**src/rtl/riscv_pkg.sv**
```systemverilog
// Shared RV32I constants and types for the ALU issue controller and its register file.
package riscv_pkg;

  localparam int DEF_XLEN = 32;

  localparam logic [6:0] OPC_OP     = 7'b0110011;
  localparam logic [6:0] OPC_OP_IMM = 7'b0010011;

  typedef enum logic [2:0] {
    F3_ADD  = 3'b000,
    F3_SLL  = 3'b001,
    F3_SLT  = 3'b010,
    F3_SLTU = 3'b011,
    F3_XOR  = 3'b100,
    F3_SR   = 3'b101,
    F3_OR   = 3'b110,
    F3_AND  = 3'b111
  } funct3_t;

  typedef enum logic [1:0] {
    IDLE,
    EXEC,
    WB
  } state_t;

  // Immediate shifts take a zero-extended shamt instead of the sign-extended imm.
  function automatic logic is_shift(input logic [2:0] f3);
    return (f3 == F3_SLL) || (f3 == F3_SR);
  endfunction

endpackage

```
**src/rtl/alu_regfile.sv**
```systemverilog
// Architectural register file: two async operand read ports, one async debug read port,
// one synchronous write port. x0 has no storage and always reads 0.
module alu_regfile
  import riscv_pkg::*;
#(
  parameter int XLEN  = DEF_XLEN,
  parameter int NREGS = 32
) (
  input  logic            clk,
  input  logic            rst_n,
  input  logic            we,
  input  logic [4:0]      waddr,
  input  logic [XLEN-1:0] wdata,
  input  logic [4:0]      raddr_a,
  input  logic [4:0]      raddr_b,
  input  logic [4:0]      dbg_raddr,
  output logic [XLEN-1:0] rdata_a,
  output logic [XLEN-1:0] rdata_b,
  output logic [XLEN-1:0] dbg_rdata
);

  logic [XLEN-1:0] regs [1:NREGS-1];

  generate
    for (genvar gi = 1; gi < NREGS; gi++) begin : g_reg
      always_ff @(posedge clk or negedge rst_n) begin
        if (!rst_n) begin
          regs[gi] <= '0;
        end else if (we && (waddr == 5'(gi))) begin
          regs[gi] <= wdata;
        end
      end
    end
  endgenerate

  // Reads return pre-write contents during a same-cycle write.
  assign rdata_a   = (raddr_a   == 5'd0) ? '0 : regs[raddr_a];
  assign rdata_b   = (raddr_b   == 5'd0) ? '0 : regs[raddr_b];
  assign dbg_rdata = (dbg_raddr == 5'd0) ? '0 : regs[dbg_raddr];

endmodule

```
**src/rtl/alu_issue_ctrl.sv**
```systemverilog
// Minimal execute loop: accepts one OP/OP-IMM instruction, drives the external ALU,
// waits ALU_LAT cycles and writes the result back into the internal register file.
module alu_issue_ctrl
  import riscv_pkg::*;
#(
  parameter int XLEN    = DEF_XLEN,
  parameter int NREGS   = 32,
  parameter int ALU_LAT = 1
) (
  input  logic            clk,
  input  logic            rst_n,
  input  logic            instr_valid,
  input  logic [31:0]     instr,
  output logic            instr_ready,
  output logic [XLEN-1:0] alu_rs1,
  output logic [XLEN-1:0] alu_rs2,
  output logic [2:0]      alu_funct3,
  output logic            alu_funct7,
  input  logic [XLEN-1:0] alu_rd,
  input  logic            alu_z,
  output logic            wb_valid,
  output logic [4:0]      wb_addr,
  output logic [XLEN-1:0] wb_data,
  output logic            z_flag,
  output logic            illegal,
  input  logic [4:0]      dbg_raddr,
  output logic [XLEN-1:0] dbg_rdata
);

  // ALU_LAT=0 still needs one EXEC cycle, so the last count is clamped at 0.
  localparam logic [2:0] LAT_LAST = (ALU_LAT == 0) ? 3'd0 : 3'(ALU_LAT - 1);

  state_t          state_reg, state_next;
  logic [2:0]      cnt_reg, cnt_next;
  logic [4:0]      rd_reg, rd_next;
  logic [XLEN-1:0] rs1_reg, rs1_next;
  logic [XLEN-1:0] rs2_reg, rs2_next;
  logic [2:0]      f3_reg, f3_next;
  logic            f7_reg, f7_next;
  logic            wb_valid_reg, wb_valid_next;
  logic [4:0]      wb_addr_reg, wb_addr_next;
  logic [XLEN-1:0] wb_data_reg, wb_data_next;
  logic            z_reg, z_next;
  logic            illegal_reg, illegal_next;

  logic [XLEN-1:0] rf_a, rf_b;
  logic [6:0]      opcode;
  logic [2:0]      dec_f3;
  logic [XLEN-1:0] imm_sext, imm_shamt;

  assign opcode    = instr[6:0];
  assign dec_f3    = instr[14:12];
  assign imm_sext  = {{(XLEN-12){instr[31]}}, instr[31:20]};
  assign imm_shamt = {{(XLEN-5){1'b0}}, instr[24:20]};

  alu_regfile #(
    .XLEN  (XLEN),
    .NREGS (NREGS)
  ) u_regfile (
    .clk       (clk),
    .rst_n     (rst_n),
    .we        (wb_valid_reg),
    .waddr     (wb_addr_reg),
    .wdata     (wb_data_reg),
    .raddr_a   (instr[19:15]),
    .raddr_b   (instr[24:20]),
    .dbg_raddr (dbg_raddr),
    .rdata_a   (rf_a),
    .rdata_b   (rf_b),
    .dbg_rdata (dbg_rdata)
  );

  always_ff @(posedge clk or negedge rst_n) begin
    if (!rst_n) begin
      state_reg    <= IDLE;
      cnt_reg      <= '0;
      rd_reg       <= '0;
      rs1_reg      <= '0;
      rs2_reg      <= '0;
      f3_reg       <= '0;
      f7_reg       <= 1'b0;
      wb_valid_reg <= 1'b0;
      wb_addr_reg  <= '0;
      wb_data_reg  <= '0;
      z_reg        <= 1'b0;
      illegal_reg  <= 1'b0;
    end else begin
      state_reg    <= state_next;
      cnt_reg      <= cnt_next;
      rd_reg       <= rd_next;
      rs1_reg      <= rs1_next;
      rs2_reg      <= rs2_next;
      f3_reg       <= f3_next;
      f7_reg       <= f7_next;
      wb_valid_reg <= wb_valid_next;
      wb_addr_reg  <= wb_addr_next;
      wb_data_reg  <= wb_data_next;
      z_reg        <= z_next;
      illegal_reg  <= illegal_next;
    end
  end

  always_comb begin
    state_next    = state_reg;
    cnt_next      = cnt_reg;
    rd_next       = rd_reg;
    rs1_next      = rs1_reg;
    rs2_next      = rs2_reg;
    f3_next       = f3_reg;
    f7_next       = f7_reg;
    wb_valid_next = 1'b0;
    wb_addr_next  = wb_addr_reg;
    wb_data_next  = wb_data_reg;
    z_next        = z_reg;
    illegal_next  = 1'b0;

    unique case (state_reg)
      IDLE: begin
        if (instr_valid) begin
          if (opcode == OPC_OP) begin
            rs1_next   = rf_a;
            rs2_next   = rf_b;
            f3_next    = dec_f3;
            f7_next    = instr[30];
            rd_next    = instr[11:7];
            cnt_next   = '0;
            state_next = EXEC;
          end else if (opcode == OPC_OP_IMM) begin
            rs1_next   = rf_a;
            rs2_next   = is_shift(dec_f3) ? imm_shamt : imm_sext;
            f3_next    = dec_f3;
            // imm[10] is only an opcode modifier for SRAI; elsewhere it is immediate data.
            f7_next    = (dec_f3 == F3_SR) && instr[30];
            rd_next    = instr[11:7];
            cnt_next   = '0;
            state_next = EXEC;
          end else begin
            illegal_next = 1'b1;
          end
        end
      end
      EXEC: begin
        if (cnt_reg == LAT_LAST) begin
          wb_valid_next = 1'b1;
          wb_addr_next  = rd_reg;
          wb_data_next  = alu_rd;
          z_next        = alu_z;
          state_next    = WB;
        end else begin
          cnt_next = cnt_reg + 3'd1;
        end
      end
      WB: begin
        state_next = IDLE;
      end
      default: begin
        state_next = IDLE;
      end
    endcase
  end

  assign instr_ready = (state_reg == IDLE);
  assign alu_rs1     = rs1_reg;
  assign alu_rs2     = rs2_reg;
  assign alu_funct3  = f3_reg;
  assign alu_funct7  = f7_reg;
  assign wb_valid    = wb_valid_reg;
  assign wb_addr     = wb_addr_reg;
  assign wb_data     = wb_data_reg;
  assign z_flag      = z_reg;
  assign illegal     = illegal_reg;

endmodule

```
**config.mk**
```make
export PLATFORM = ihp-sg13g2
export DESIGN_NAME = alu_issue_ctrl
export DESIGN_NICKNAME = d
export VERILOG_FILES = /design/src/rtl/riscv_pkg.sv /design/src/rtl/alu_regfile.sv /design/src/rtl/alu_issue_ctrl.sv
export SDC_FILE = /design/constraint.sdc
export NUM_CORES = 2
export LEC_CHECK = 0
export BUFFER_PORTS_ARGS = -buffer_cell sg13g2_buf_1
export CAP_MARGIN = 20
export CORE_ASPECT_RATIO = 0.5
export CORE_UTILIZATION = 45
export DETAILED_ROUTE_END_ITERATION = 12
export PLACE_DENSITY = 0.74
export SYNTH_ARGS = -nofsm -noshare
export SYNTH_HDL_FRONTEND = slang
export SYNTH_HIERARCHICAL = 1
export SYNTH_SLANG_ARGS = --single-unit
```
**constraint.sdc**
```tcl
create_clock -name clk -period 1.3 [get_ports clk]
set_clock_uncertainty 0.2 [all_clocks]
set_input_delay 0.065 -clock clk [delete_from_list [all_inputs] [get_ports clk]]
set_output_delay 0.065 -clock clk [all_outputs]
set_load 0.1 [all_outputs]
```
**ihp-sg13g2_excerpts/config.mk**
```make
# Excerpt of ihp-sg13g2/config.mk
# The design's config.mk overrides what is set with ?=.
export DONT_USE_CELLS += \
sg13g2_lgcp_1 \
sg13g2_sighold \
sg13g2_slgcp_1 \
sg13g2_dfrbp_2
export CORE_MARGIN ?= 17.5
export PLACE_DENSITY ?= 0.65
export MIN_ROUTING_LAYER    ?= Metal2
export MAX_ROUTING_LAYER    ?= Metal5
```
**ihp-sg13g2_excerpts/tech.lef**
```lef
# Excerpt of ihp-sg13g2/lef/sg13g2_tech.lef
LAYER Metal2
  TYPE ROUTING ;
  DIRECTION VERTICAL ;
  PITCH 0.48 ;
  WIDTH 0.20 ;
END Metal2
LAYER Metal3
  TYPE ROUTING ;
  DIRECTION HORIZONTAL ;
  PITCH 0.42 ;
  WIDTH 0.20 ;
END Metal3
LAYER Metal4
  TYPE ROUTING ;
  DIRECTION VERTICAL ;
  PITCH 0.48 ;
  WIDTH 0.20 ;
END Metal4
LAYER Metal5
  TYPE ROUTING ;
  DIRECTION HORIZONTAL ;
  PITCH 0.42 ;
  WIDTH 0.20 ;
END Metal5
# Excerpt of ihp-sg13g2/lef/sg13g2_stdcell.lef
SITE CoreSite
  CLASS CORE ;
  SIZE 0.48 BY 3.78 ;
END CoreSite
```
**ihp-sg13g2_excerpts/setRC.tcl**
```tcl
# Excerpt of ihp-sg13g2/setRC.tcl
# kohm/um and pF/um, for estimates until the routed wires are extracted.
set_layer_rc -layer Metal2 -resistance 2.53519E-03 -capacitance 1.69121E-04
set_layer_rc -layer Metal3 -resistance 1.54329E-03 -capacitance 1.82832E-04
set_layer_rc -layer Metal4 -resistance 6.31424E-04 -capacitance 1.66454E-04
set_layer_rc -layer Metal5 -resistance 6.84051E-04 -capacitance 8.57431E-05
set_wire_rc -signal -resistance 2.07259E-03 -capacitance 1.73072E-04
set_wire_rc -clock -resistance 2.48603E-03 -capacitance 1.44812E-04
```
**ihp-sg13g2_excerpts/cells.lib**
```liberty
/* Excerpt of the cell library that the flow read, with its values unchanged. It holds, for a
   selection of cell families, the type with the most instances after synthesis. Some cells of the
   worst setup path after synthesis are included. Some of that path's arcs have their delay table,
   in full. Where several tables fit an arc's edges, the slowest sets its delay; tables that set no
   delay on this path are left out. Everything else is left out. */
/* ihp-sg13g2/lib/sg13g2_stdcell_typ_1p20V_25C.lib */
library (sg13g2_stdcell_typ_1p20V_25C) {
  delay_model : table_lookup;
  capacitive_load_unit (1,pf);
  leakage_power_unit : "1pW";
  time_unit : "1ns";
  voltage_unit : "1V";
  nom_temperature : 25;
  nom_voltage : 1.2;
  operating_conditions (sg13g2_stdcell_typ_1p20V_25C) {
    process : 1;
    temperature : 25;
    voltage : 1.2;
  }
  lu_table_template (TIMING_DELAY_7x7ds1) {
    variable_1 : input_net_transition;
    variable_2 : total_output_net_capacitance;
  }
  cell (sg13g2_a221oi_1) {
    area : 14.5152;
    pin (Y) {
      direction : "output";
      function : "!((A1*A2)+(B1*B2)+C1)";
      timing () {
        related_pin : "A2";
        timing_sense : negative_unate;
        timing_type : combinational;
        when : "(A1 * B1 * !B2 * !C1)";
        cell_rise (TIMING_DELAY_7x7ds1) {
          index_1 ("0.0186, 0.0966, 0.174, 0.3294, 0.6408, 1.263, 2.5074");
          index_2 ("0.001, 0.0234, 0.039, 0.0648, 0.108, 0.18, 0.3");
          values ( \
            "0.118621, 0.318279, 0.455509, 0.682144, 1.06126, 1.69295, 2.74547", \
            "0.148888, 0.349803, 0.48724, 0.714417, 1.09371, 1.72585, 2.77782", \
            "0.16945, 0.373222, 0.510878, 0.738071, 1.11769, 1.74922, 2.80309", \
            "0.200227, 0.415539, 0.554807, 0.782205, 1.16219, 1.79458, 2.84683", \
            "0.241427, 0.486626, 0.633852, 0.867223, 1.24912, 1.88153, 2.93511", \
            "0.2868, 0.592015, 0.759565, 1.01333, 1.41199, 2.05194, 3.10514", \
            "0.339234, 0.742133, 0.949066, 1.24206, 1.68704, 2.36914, 3.44898" \
          );
        }
      }
    }
    pin (A1) {
      direction : "input";
      capacitance : 0.00296655;
      rise_capacitance : 0.00294125;
      fall_capacitance : 0.00299185;
    }
    pin (A2) {
      direction : "input";
      capacitance : 0.00300247;
      rise_capacitance : 0.00305076;
      fall_capacitance : 0.00295419;
    }
    pin (B1) {
      direction : "input";
      capacitance : 0.00292453;
      rise_capacitance : 0.00291621;
      fall_capacitance : 0.00293285;
    }
    pin (B2) {
      direction : "input";
      capacitance : 0.00302059;
      rise_capacitance : 0.00308525;
      fall_capacitance : 0.00295594;
    }
    pin (C1) {
      direction : "input";
      capacitance : 0.0028559;
      rise_capacitance : 0.00293337;
      fall_capacitance : 0.00277843;
    }
  }
  cell (sg13g2_a22oi_1) {
    area : 10.8486;
    cell_leakage_power : 138.865;
    pin (Y) {
      direction : "output";
      function : "!((A1*A2)+(B1*B2))";
    }
    pin (A1) {
      direction : "input";
      capacitance : 0.00310361;
      rise_capacitance : 0.00308057;
      fall_capacitance : 0.00312665;
    }
    pin (A2) {
      direction : "input";
      capacitance : 0.00309569;
      rise_capacitance : 0.00314706;
      fall_capacitance : 0.00304433;
    }
    pin (B1) {
      direction : "input";
      capacitance : 0.00303787;
      rise_capacitance : 0.00317505;
      fall_capacitance : 0.0029007;
    }
    pin (B2) {
      direction : "input";
      capacitance : 0.00301539;
      rise_capacitance : 0.00307879;
      fall_capacitance : 0.002952;
    }
  }
  cell (sg13g2_buf_16) {
    area : 45.36;
    pin (X) {
      direction : "output";
      function : "A";
      timing () {
        related_pin : "A";
        timing_sense : positive_unate;
        timing_type : combinational;
        cell_fall (TIMING_DELAY_7x7ds1) {
          index_1 ("0.0186, 0.0966, 0.174, 0.3294, 0.6408, 1.263, 2.5074");
          index_2 ("0.001, 0.3744, 0.624, 1.0368, 1.728, 2.88, 4.8");
          values ( \
            "0.0631229, 0.12956, 0.165312, 0.223308, 0.320019, 0.480939, 0.749005", \
            "0.100157, 0.167888, 0.203552, 0.261638, 0.358405, 0.519348, 0.78702", \
            "0.124746, 0.194519, 0.230303, 0.288416, 0.385101, 0.546034, 0.813954", \
            "0.160312, 0.234926, 0.270804, 0.328902, 0.425571, 0.586231, 0.854067", \
            "0.208986, 0.292811, 0.329244, 0.386726, 0.482565, 0.643289, 0.910704", \
            "0.26891, 0.367907, 0.406347, 0.464199, 0.560185, 0.719694, 0.985989", \
            "0.346639, 0.465055, 0.50836, 0.569306, 0.66554, 0.826143, 1.0922" \
          );
        }
      }
    }
    pin (A) {
      direction : "input";
      capacitance : 0.0170499;
      rise_capacitance : 0.0173358;
      fall_capacitance : 0.016764;
    }
  }
  cell (sg13g2_dfrbpq_1) {
    area : 48.9888;
    cell_leakage_power : 510.516;
    pin (Q) {
      direction : "output";
      function : "IQ";
    }
    pin (CLK) {
      direction : "input";
      capacitance : 0.00276968;
      rise_capacitance : 0.00296935;
      fall_capacitance : 0.00253673;
    }
    pin (D) {
      direction : "input";
      capacitance : 0.00141962;
      rise_capacitance : 0.00140953;
      fall_capacitance : 0.00142972;
    }
    pin (RESET_B) {
      direction : "input";
      capacitance : 0.00508666;
      rise_capacitance : 0.00509659;
      fall_capacitance : 0.00507838;
    }
    ff (IQ,IQN) {
      clear : "RESET_B'";
      clocked_on : "CLK";
      next_state : "D";
    }
  }
  cell (sg13g2_mux2_1) {
    area : 18.144;
    cell_leakage_power : 246.339;
    pin (X) {
      direction : "output";
      function : "(!S*A0)+(S*A1)";
    }
    pin (A0) {
      direction : "input";
      capacitance : 0.00278055;
      rise_capacitance : 0.00282301;
      fall_capacitance : 0.00273808;
    }
    pin (A1) {
      direction : "input";
      capacitance : 0.00288461;
      rise_capacitance : 0.0029269;
      fall_capacitance : 0.00284232;
    }
    pin (S) {
      direction : "input";
      capacitance : 0.00505031;
      rise_capacitance : 0.00509659;
      fall_capacitance : 0.00500403;
    }
  }
  cell (sg13g2_mux4_1) {
    area : 38.1024;
    pin (X) {
      direction : "output";
      function : "(A0*(!S0*!S1))+(A1*(S0*!S1))+(A2*(!S0*S1))+(A3*(S0*S1))";
      timing () {
        related_pin : "S0";
        timing_sense : negative_unate;
        timing_type : combinational;
        when : "(A2 * !A3 * S1)";
        cell_rise (TIMING_DELAY_7x7ds1) {
          index_1 ("0.0186, 0.0966, 0.174, 0.3294, 0.6408, 1.263, 2.5074");
          index_2 ("0.001, 0.0234, 0.039, 0.0648, 0.108, 0.18, 0.3");
          values ( \
            "0.175779, 0.256402, 0.301511, 0.373926, 0.494211, 0.694209, 1.02728", \
            "0.21308, 0.294029, 0.338883, 0.411314, 0.532334, 0.731548, 1.06431", \
            "0.238237, 0.318773, 0.363891, 0.436381, 0.556708, 0.756573, 1.09035", \
            "0.275811, 0.356416, 0.401294, 0.473722, 0.594029, 0.793962, 1.12679", \
            "0.329027, 0.40965, 0.454814, 0.527097, 0.647316, 0.847113, 1.1798", \
            "0.400326, 0.482234, 0.526959, 0.59931, 0.719753, 0.919616, 1.25221", \
            "0.490342, 0.573973, 0.618512, 0.691125, 0.811876, 1.01172, 1.34459" \
          );
        }
      }
    }
    pin (A0) {
      direction : "input";
      capacitance : 0.0027824;
      rise_capacitance : 0.00282588;
      fall_capacitance : 0.00273892;
    }
    pin (A1) {
      direction : "input";
      capacitance : 0.00275974;
      rise_capacitance : 0.00280055;
      fall_capacitance : 0.00271894;
    }
    pin (A2) {
      direction : "input";
      capacitance : 0.00278105;
      rise_capacitance : 0.0028228;
      fall_capacitance : 0.0027393;
    }
    pin (A3) {
      direction : "input";
      capacitance : 0.00284281;
      rise_capacitance : 0.00288339;
      fall_capacitance : 0.00280222;
    }
    pin (S0) {
      direction : "input";
      capacitance : 0.00824878;
      rise_capacitance : 0.00983066;
      fall_capacitance : 0.0066669;
    }
    pin (S1) {
      direction : "input";
      capacitance : 0.00501805;
      rise_capacitance : 0.0050733;
      fall_capacitance : 0.0049628;
    }
  }
}
```
# After elaboration in Yosys (flattened, before gate mapping)
# Cells that the tools add are included.
[op_classes]
add_sub_neg = 1
magnitude_cmp = 3
eq_ne = 40
mux = 39
bitwise = 3
reduce_logical = 44
[op_table]
columns = ["operator", "count"]
rows = [
  ["32-bit binary-select mux with 5-bit select", 3],
  ["32-bit two-way mux", 14],
  ["5-bit == test, second input constant", 16],
  ["5-bit by 4-bit == test with 1-bit output, second input constant", 8],
  ["1-bit logical AND", 32],
  ["5-bit by 3-bit == test with 1-bit output, second input constant", 4],
  ["6-bit greater-or-equal comparator, second input constant", 3],
  ["3-bit two-way mux", 6],
  ["5-bit inverter with 6-bit output", 3],
  ["5-bit zero test", 3],
  ["5-bit by 2-bit == test with 1-bit output, second input constant", 2],
  ["5-bit two-way mux", 2],
  ["1-bit two-way mux", 8],
  ["2-bit two-way mux", 4],
  ["7-bit by 5-bit == test with 1-bit output, second input constant", 1],
  ["7-bit by 6-bit == test with 1-bit output, second input constant", 1],
  ["2-bit inequality test, second input constant", 3],
  ["3-bit one-hot mux with 2 select lines", 1],
  ["3-bit AND reduction", 2],
  ["5-bit by 1-bit == test with 1-bit output, second input constant", 1],
  ["2-bit one-hot mux with 2 select lines", 1],
  ["4-bit AND reduction", 1],
  ["2-bit nonzero test", 2],
  ["3-bit by 1-bit adder with 3-bit output, second input constant", 1],
  ["8 further kinds", 8],
]
[word_totals]
ff_bits = 1110
inputBits = 73
elab_cells = 173

# Logic depth before layout (Yosys ltp)
[depth]
word_depth = 7
depth_mapped = 11

# Cells and area by module
# The synthesis kept the hierarchy.
[modules_own_cells]
columns = ["module", "instances", "cells_per_inst", "area_each_um2"]
rows = [
  ["alu_regfile", 1, 4469, 115377.3],
  ["alu_issue_ctrl", 1, 327, 9039.3],
]

# Worst setup path before layout
# OpenSTA, ideal clock, no wires.
[synth_path]
kind = "in2out"
start = "in dbg_raddr[2]"
end = "out dbg_rdata[31]"
arrival_ps = 1647
required_ps = 1035
setup_slack_ps = -612
cell_stages = 7
cell_sequence = "buf_8 -> buf_16 -> buf_8 -> buf_8 -> mux4_1 -> a21oi_1 -> a221oi_1"
[synth_between]
elab_chain_len = 5
[synth_rtl]
columns = ["element", "line_no", "text"]
rows = [
  ["start, declared", "alu_issue_ctrl.sv:26", "input logic [4:0] dbg_raddr,"],
  ["5-bit inverter with 6-bit output (not written as such)", "alu_regfile.sv:39", "assign dbg_rdata = (dbg_raddr == 5'd0) ? '0 : regs[dbg_raddr];"],
  ["32-bit binary-select mux with 5-bit select", "alu_regfile.sv:39", ""],
  ["32-bit two-way mux (not written as such) (2 in a row)", "alu_regfile.sv:39", ""],
  ["32-bit two-way mux *", "alu_regfile.sv:39", ""],
  ["end, declared", "alu_issue_ctrl.sv:27", "output logic [XLEN-1:0] dbg_rdata"],
]
# Mark *: on every way between the ends. The rest lies on a longest branch, timed or not. The select of a mux whose other input is x is not followed.

# Worst setup path in the final report
[layout_path]
start = "reg u_regfile/regs[834] in the netlist's numbering"
end = "out dbg_rdata[2]"
[layout_between]
elab_chain_len = 4
[layout_rtl]
columns = ["element", "line_no", "text"]
rows = [
  ["start, declared", "alu_regfile.sv:22", "logic [XLEN-1:0] regs [1:NREGS-1];"],
  ["start signal, assigned by index", "alu_regfile.sv:30", "regs[gi] <= wdata;"],
  ["32-bit binary-select mux with 5-bit select", "alu_regfile.sv:39", ""],
  ["32-bit two-way mux (not written as such) (2 in a row)", "alu_regfile.sv:39", ""],
  ["32-bit two-way mux", "alu_regfile.sv:39", ""],
]
# Every way passes these cells. The select of a mux whose other input is x is not followed.

# Cells and area after synthesis, for the excerpt's cell types
[synth_cells_by_type]
columns = ["cell", "count", "area_um2"]
rows = [
  ["mux2_1", 1409, 25564.9],
  ["dfrbpq_1", 1110, 54377.6],
  ["mux4_1", 627, 23890.2],
  ["a22oi_1", 251, 2723.0],
  ["a221oi_1", 95, 1378.9],
  ["buf_16", 22, 997.9],
  ["other types (30)", 1282, 15484.1],
  ["total", 4796, 124416.6],
]

# Slew, load and delay along the worst setup path after synthesis
# OpenSTA, ideal clock, no wires.
[synth_launch]
kind = "in2out"
port_arrival_ns = 0.0650
[synth_arcs]
columns = ["cell", "arc", "edge_in_out", "in_slew_ns", "output_load_pF", "arc_delay_ns"]
rows = [
  ["buf_8", "A -> X", "fall -> fall", 0.0000, 0.0527, 0.0723],
  ["buf_16", "A -> X", "fall -> fall", 0.0345, 0.0563, 0.0806],
  ["buf_8", "A -> X", "fall -> fall", 0.0269, 0.0656, 0.0898],
  ["buf_8", "A -> X", "fall -> fall", 0.0400, 0.0451, 0.0888],
  ["mux4_1", "S0 -> X", "fall -> rise", 0.0329, 0.0031, 0.1902],
  ["a21oi_1", "A2 -> Y", "rise -> fall", 0.0357, 0.0030, 0.0585],
  ["a221oi_1", "A2 -> Y", "fall -> rise", 0.0436, 0.1000, 1.0014],
]
[synth_path_end]
arrival_ns = 1.6465
required_ns = 1.0350
setup_slack_ns = -0.6115

==> results.txt <==
CP max-delay cell -> nand4_1
ANT nets after route -> 0
Total Power -> 95,830 uW
CP Cell Sequence -> buf_2 > mux2_1 > a221oi_1 > o21ai_1 > buf_2 > nand4_1 > nand4_1 > buf_4 > buf_16
final worst path period share -> 154.4%
final slew viol count -> 0
Metal3 routed WL -> 182,000 um
commonest non-fill, non-tap cell in the layout -> mux2_1
Arrival @ worst endpoint -> 1.74 ns
startpoint types -> flop
max incr delay on CP -> 0.27 ns
number of I/O port buffers -> 213
Req. time, crit path -> 1.03 ns
Most used DFF post-synth -> dfrbpq_1
final setup TNS -> -148.89 ns
row count -> 97
Mapped Area -> 0.1244 mm2
number of global-route vias before repair -> 56,590
Multi-input gate area -> 0.05992 mm2
DR DRC count -> 0
detailed-routed wire length on Metal4 -> 41,800 um
Final Hold Vio Count -> 2
GPL Wtd Cong -> 0.5598
die height -> 406.8 um
clock transition at the registers of the reported paths -> 0.02 ns
Initial Util -> 45.67%
worst skew pair latency -> 0.44 ns
post-synth net total -> 4,869
worst-path fanout max -> 2
sequential share of power -> 50.0%
I/O pins -> 214
Finish-stage setup viols -> 1,095
filler instances -> 11,570
worst-margin pin slew -> 0.4556 ns
max reg flops -> 992
first-pass GRT wire length -> 540,100 um
worst setup margin -> -0.7066 ns
DP Cell Count -> 6,632
1st-iter DRT viols -> 6,068
Die ar. -> 0.3168 mm2
Routed WL -> 405,000 um
Core ar. -> 0.2724 mm2
worst slack, placed -> -1.034 ns
FF+latch area -> 0.05473 mm2
Biggest register -> u_regfile/regs
Global Route Usage Sum -> 15.27%
worst hold path class -> in -> reg
post-synthesis sequential area ratio -> 43.71%
Clk pwr share -> 35.5%
post-route minimum period -> 2.007 ns
critical path capture point type -> output port
NumNets Final -> 7,287
kind of critical path -> reg -> out
CTS tree -> built
Taps Inserted -> 0
Synth Instances -> 4,796
chip width -> 778.6 um
Max Freq -> 498.4 MHz
status -> finished, violations left
Synth Warn # -> 4
cts bufs inserted -> 188
failing checks -> negative hold slack, max-fanout violations, negative setup slack
Comb pwr share -> 14.5%
WL Metal2 -> 179,100 um
syn avg cell area -> 25.94 um2
Pre-antenna DRT Iters -> 5
largest net degree at the start of global routing -> 17
flops & latches, synth -> 1,110
via count -> 59,520
power density over the cells -> 583.7 mW/mm2
RSZ-0062 raised after global routing -> true
slew margin rel. -> 81.83%
Pleak -> 8.680 uW
total congestion overflow -> 0
Ant. Diodes -> 0
Switching Share -> 21.15%
depth of the CTS H-tree -> 5
final cell count without fillers -> 7,224
P_sw -> 20,270 uW
Min Hold Slack -> -0.02169 ns
max-fanout violation count -> 1
routed vias/inst -> 8.239
highest-count cells in the layout ignoring fill and taps -> mux2_1, buf_1, dfrbpq_1
design internal power -> 75,550 uW
Max-Cap Viols -> 0
clk sinks -> 1,110
post-detail-place hpwl -> 287,900 um
initial antenna violation count -> 2
maximum clock insertion buffer count -> 4
VDD IR-drop max -> 19.03 mV
distinct cell type count after synthesis -> 36
Avg WL per Cell -> 56.06 um
share of layout cells above drive strength 1 -> 25.76%
root buf cell -> buf_16
Layout area overhead -> 31.95%
## critical path: cells and delay by family, from the launching register on
family | cells | cell delay, ns
AOI/OAI and AO/OA | 2 | 0.24
and+or+nand+nor | 2 | 0.33
muxes | 1 | 0.12
DFF | 1 | 0.18
buffers and inverters | 4 | 0.45
## power groups by stage
stage          Combinational, uW  Clock, uW  Sequential (uW)
6_report                   13900      34000            48000
5_1_grt                    14200      34800            48000
4_1_cts                    13400      33400            47900
3_5_place_dp               12700          0            48300
3_3_place_gp               12400          0            48300
2_1_floorplan               6250          0            49700
## timing repair
item / in CTS / in global routing
endpoints found under the setup margin: 1068 / 1174
gates resized for setup: 527 / 248
hold buffers: 103 / 1
pin swaps: 144 / 67
setup buffers: 197 / 124
hold endpoints to repair: 243 / 7
## per-stage QoR
step / utilization (%) / cell area, um2
6_report: 60.26 / 164200
5_1_grt: 60.26 / 164200
4_1_cts: 59.21 / 161300
3_5_place_dp: 53.25 / 145100
3_3_place_gp: 53.24 / 145000
2_1_floorplan: - / 126800
## path summary, 6_finish.rpt
kind	from	slack, ns	cells past startpoint	end
setup reg to reg	u_regfile/regs[960]$_DFFE_PN0P_	-0.33	8	alu_rs1[0]$_DFFE_PN0P_
setup / recovery	u_regfile/regs[834]$_DFFE_PN0P_	-0.71	9	dbg_rdata[2]
hold reg to reg	rd_reg[2]$_DFFE_PN0P_	0.11	1	rd_reg[2]$_DFFE_PN0P_
max in group asynchronous	rst_n	0.02	7	u_regfile/regs[135]$_DFFE_PN0P_
hold / removal	instr[3]	-0.02	6	alu_rs2[15]$_DFFE_PN0P_
min in group asynchronous	rst_n	0.19	4	u_regfile/regs[201]$_DFFE_PN0P_
## area by class of cell
cell class / instances / area share (%)
Clock buffer: 199 / 5.498
Clock inverter: 1 / 0.004420
Inverter: 34 / 0.1205
Multi-Input combinational cell: 3034 / 36.50
Sequential cell: 1110 / 33.33
Timing Repair Buffer: 2846 / 24.55
## cell usage after synthesis, types with 11 or more instances
| library cell | n | area share [%] |
|---|---|---|
| mux2_1 | 1409 | 21 |
| dfrbpq_1 | 1110 | 44 |
| mux4_1 | 627 | 19 |
| a22oi_1 | 251 | 2.2 |
| buf_8 | 244 | 4.6 |
| buf_1 | 158 | 0.92 |
| nand2b_1 | 118 | 0.86 |
| o21ai_1 | 108 | 0.79 |
| buf_4 | 103 | 1.2 |
| a221oi_1 | 95 | 1.1 |
| nand2_1 | 92 | 0.54 |
| buf_2 | 91 | 0.66 |
| a21oi_1 | 81 | 0.59 |
| a21o_1 | 43 | 0.44 |
| nor2_1 | 37 | 0.22 |
| or2_1 | 35 | 0.26 |
| inv_1 | 30 | 0.13 |
| and2_1 | 27 | 0.20 |
| nor2b_1 | 27 | 0.20 |
| buf_16 | 22 | 0.80 |
| nand3_1 | 17 | 0.12 |
| nor2_2 | 16 | 0.14 |
| nand4_1 | 11 | 0.096 |
## logic make-up after synthesis
| kind of cell | count (synthesis) | share of synthesized area (%) |
|---|---|---|
| AOI/OAI and AO/OA | 578 | 5.114 |
| DFF | 1110 | 43.71 |
| muxes | 2045 | 39.89 |
| buffers and inverters | 652 | 8.372 |
| and+or+nand+nor | 411 | 2.914 |
## layer usage
| metal | GRT usage, % | up-vias | share of wire (%) |
|---|---|---|---|
| Metal1 | - | 25070 | - |
| Metal2 | 34.99 | 29720 | 44 |
| Metal3 | 25.15 | 4604 | 45 |
| Metal4 | 1.877 | 135 | 10 |
| Metal5 | 0.08448 | - | 0.52 |
(Power assumes the default switching activity.)
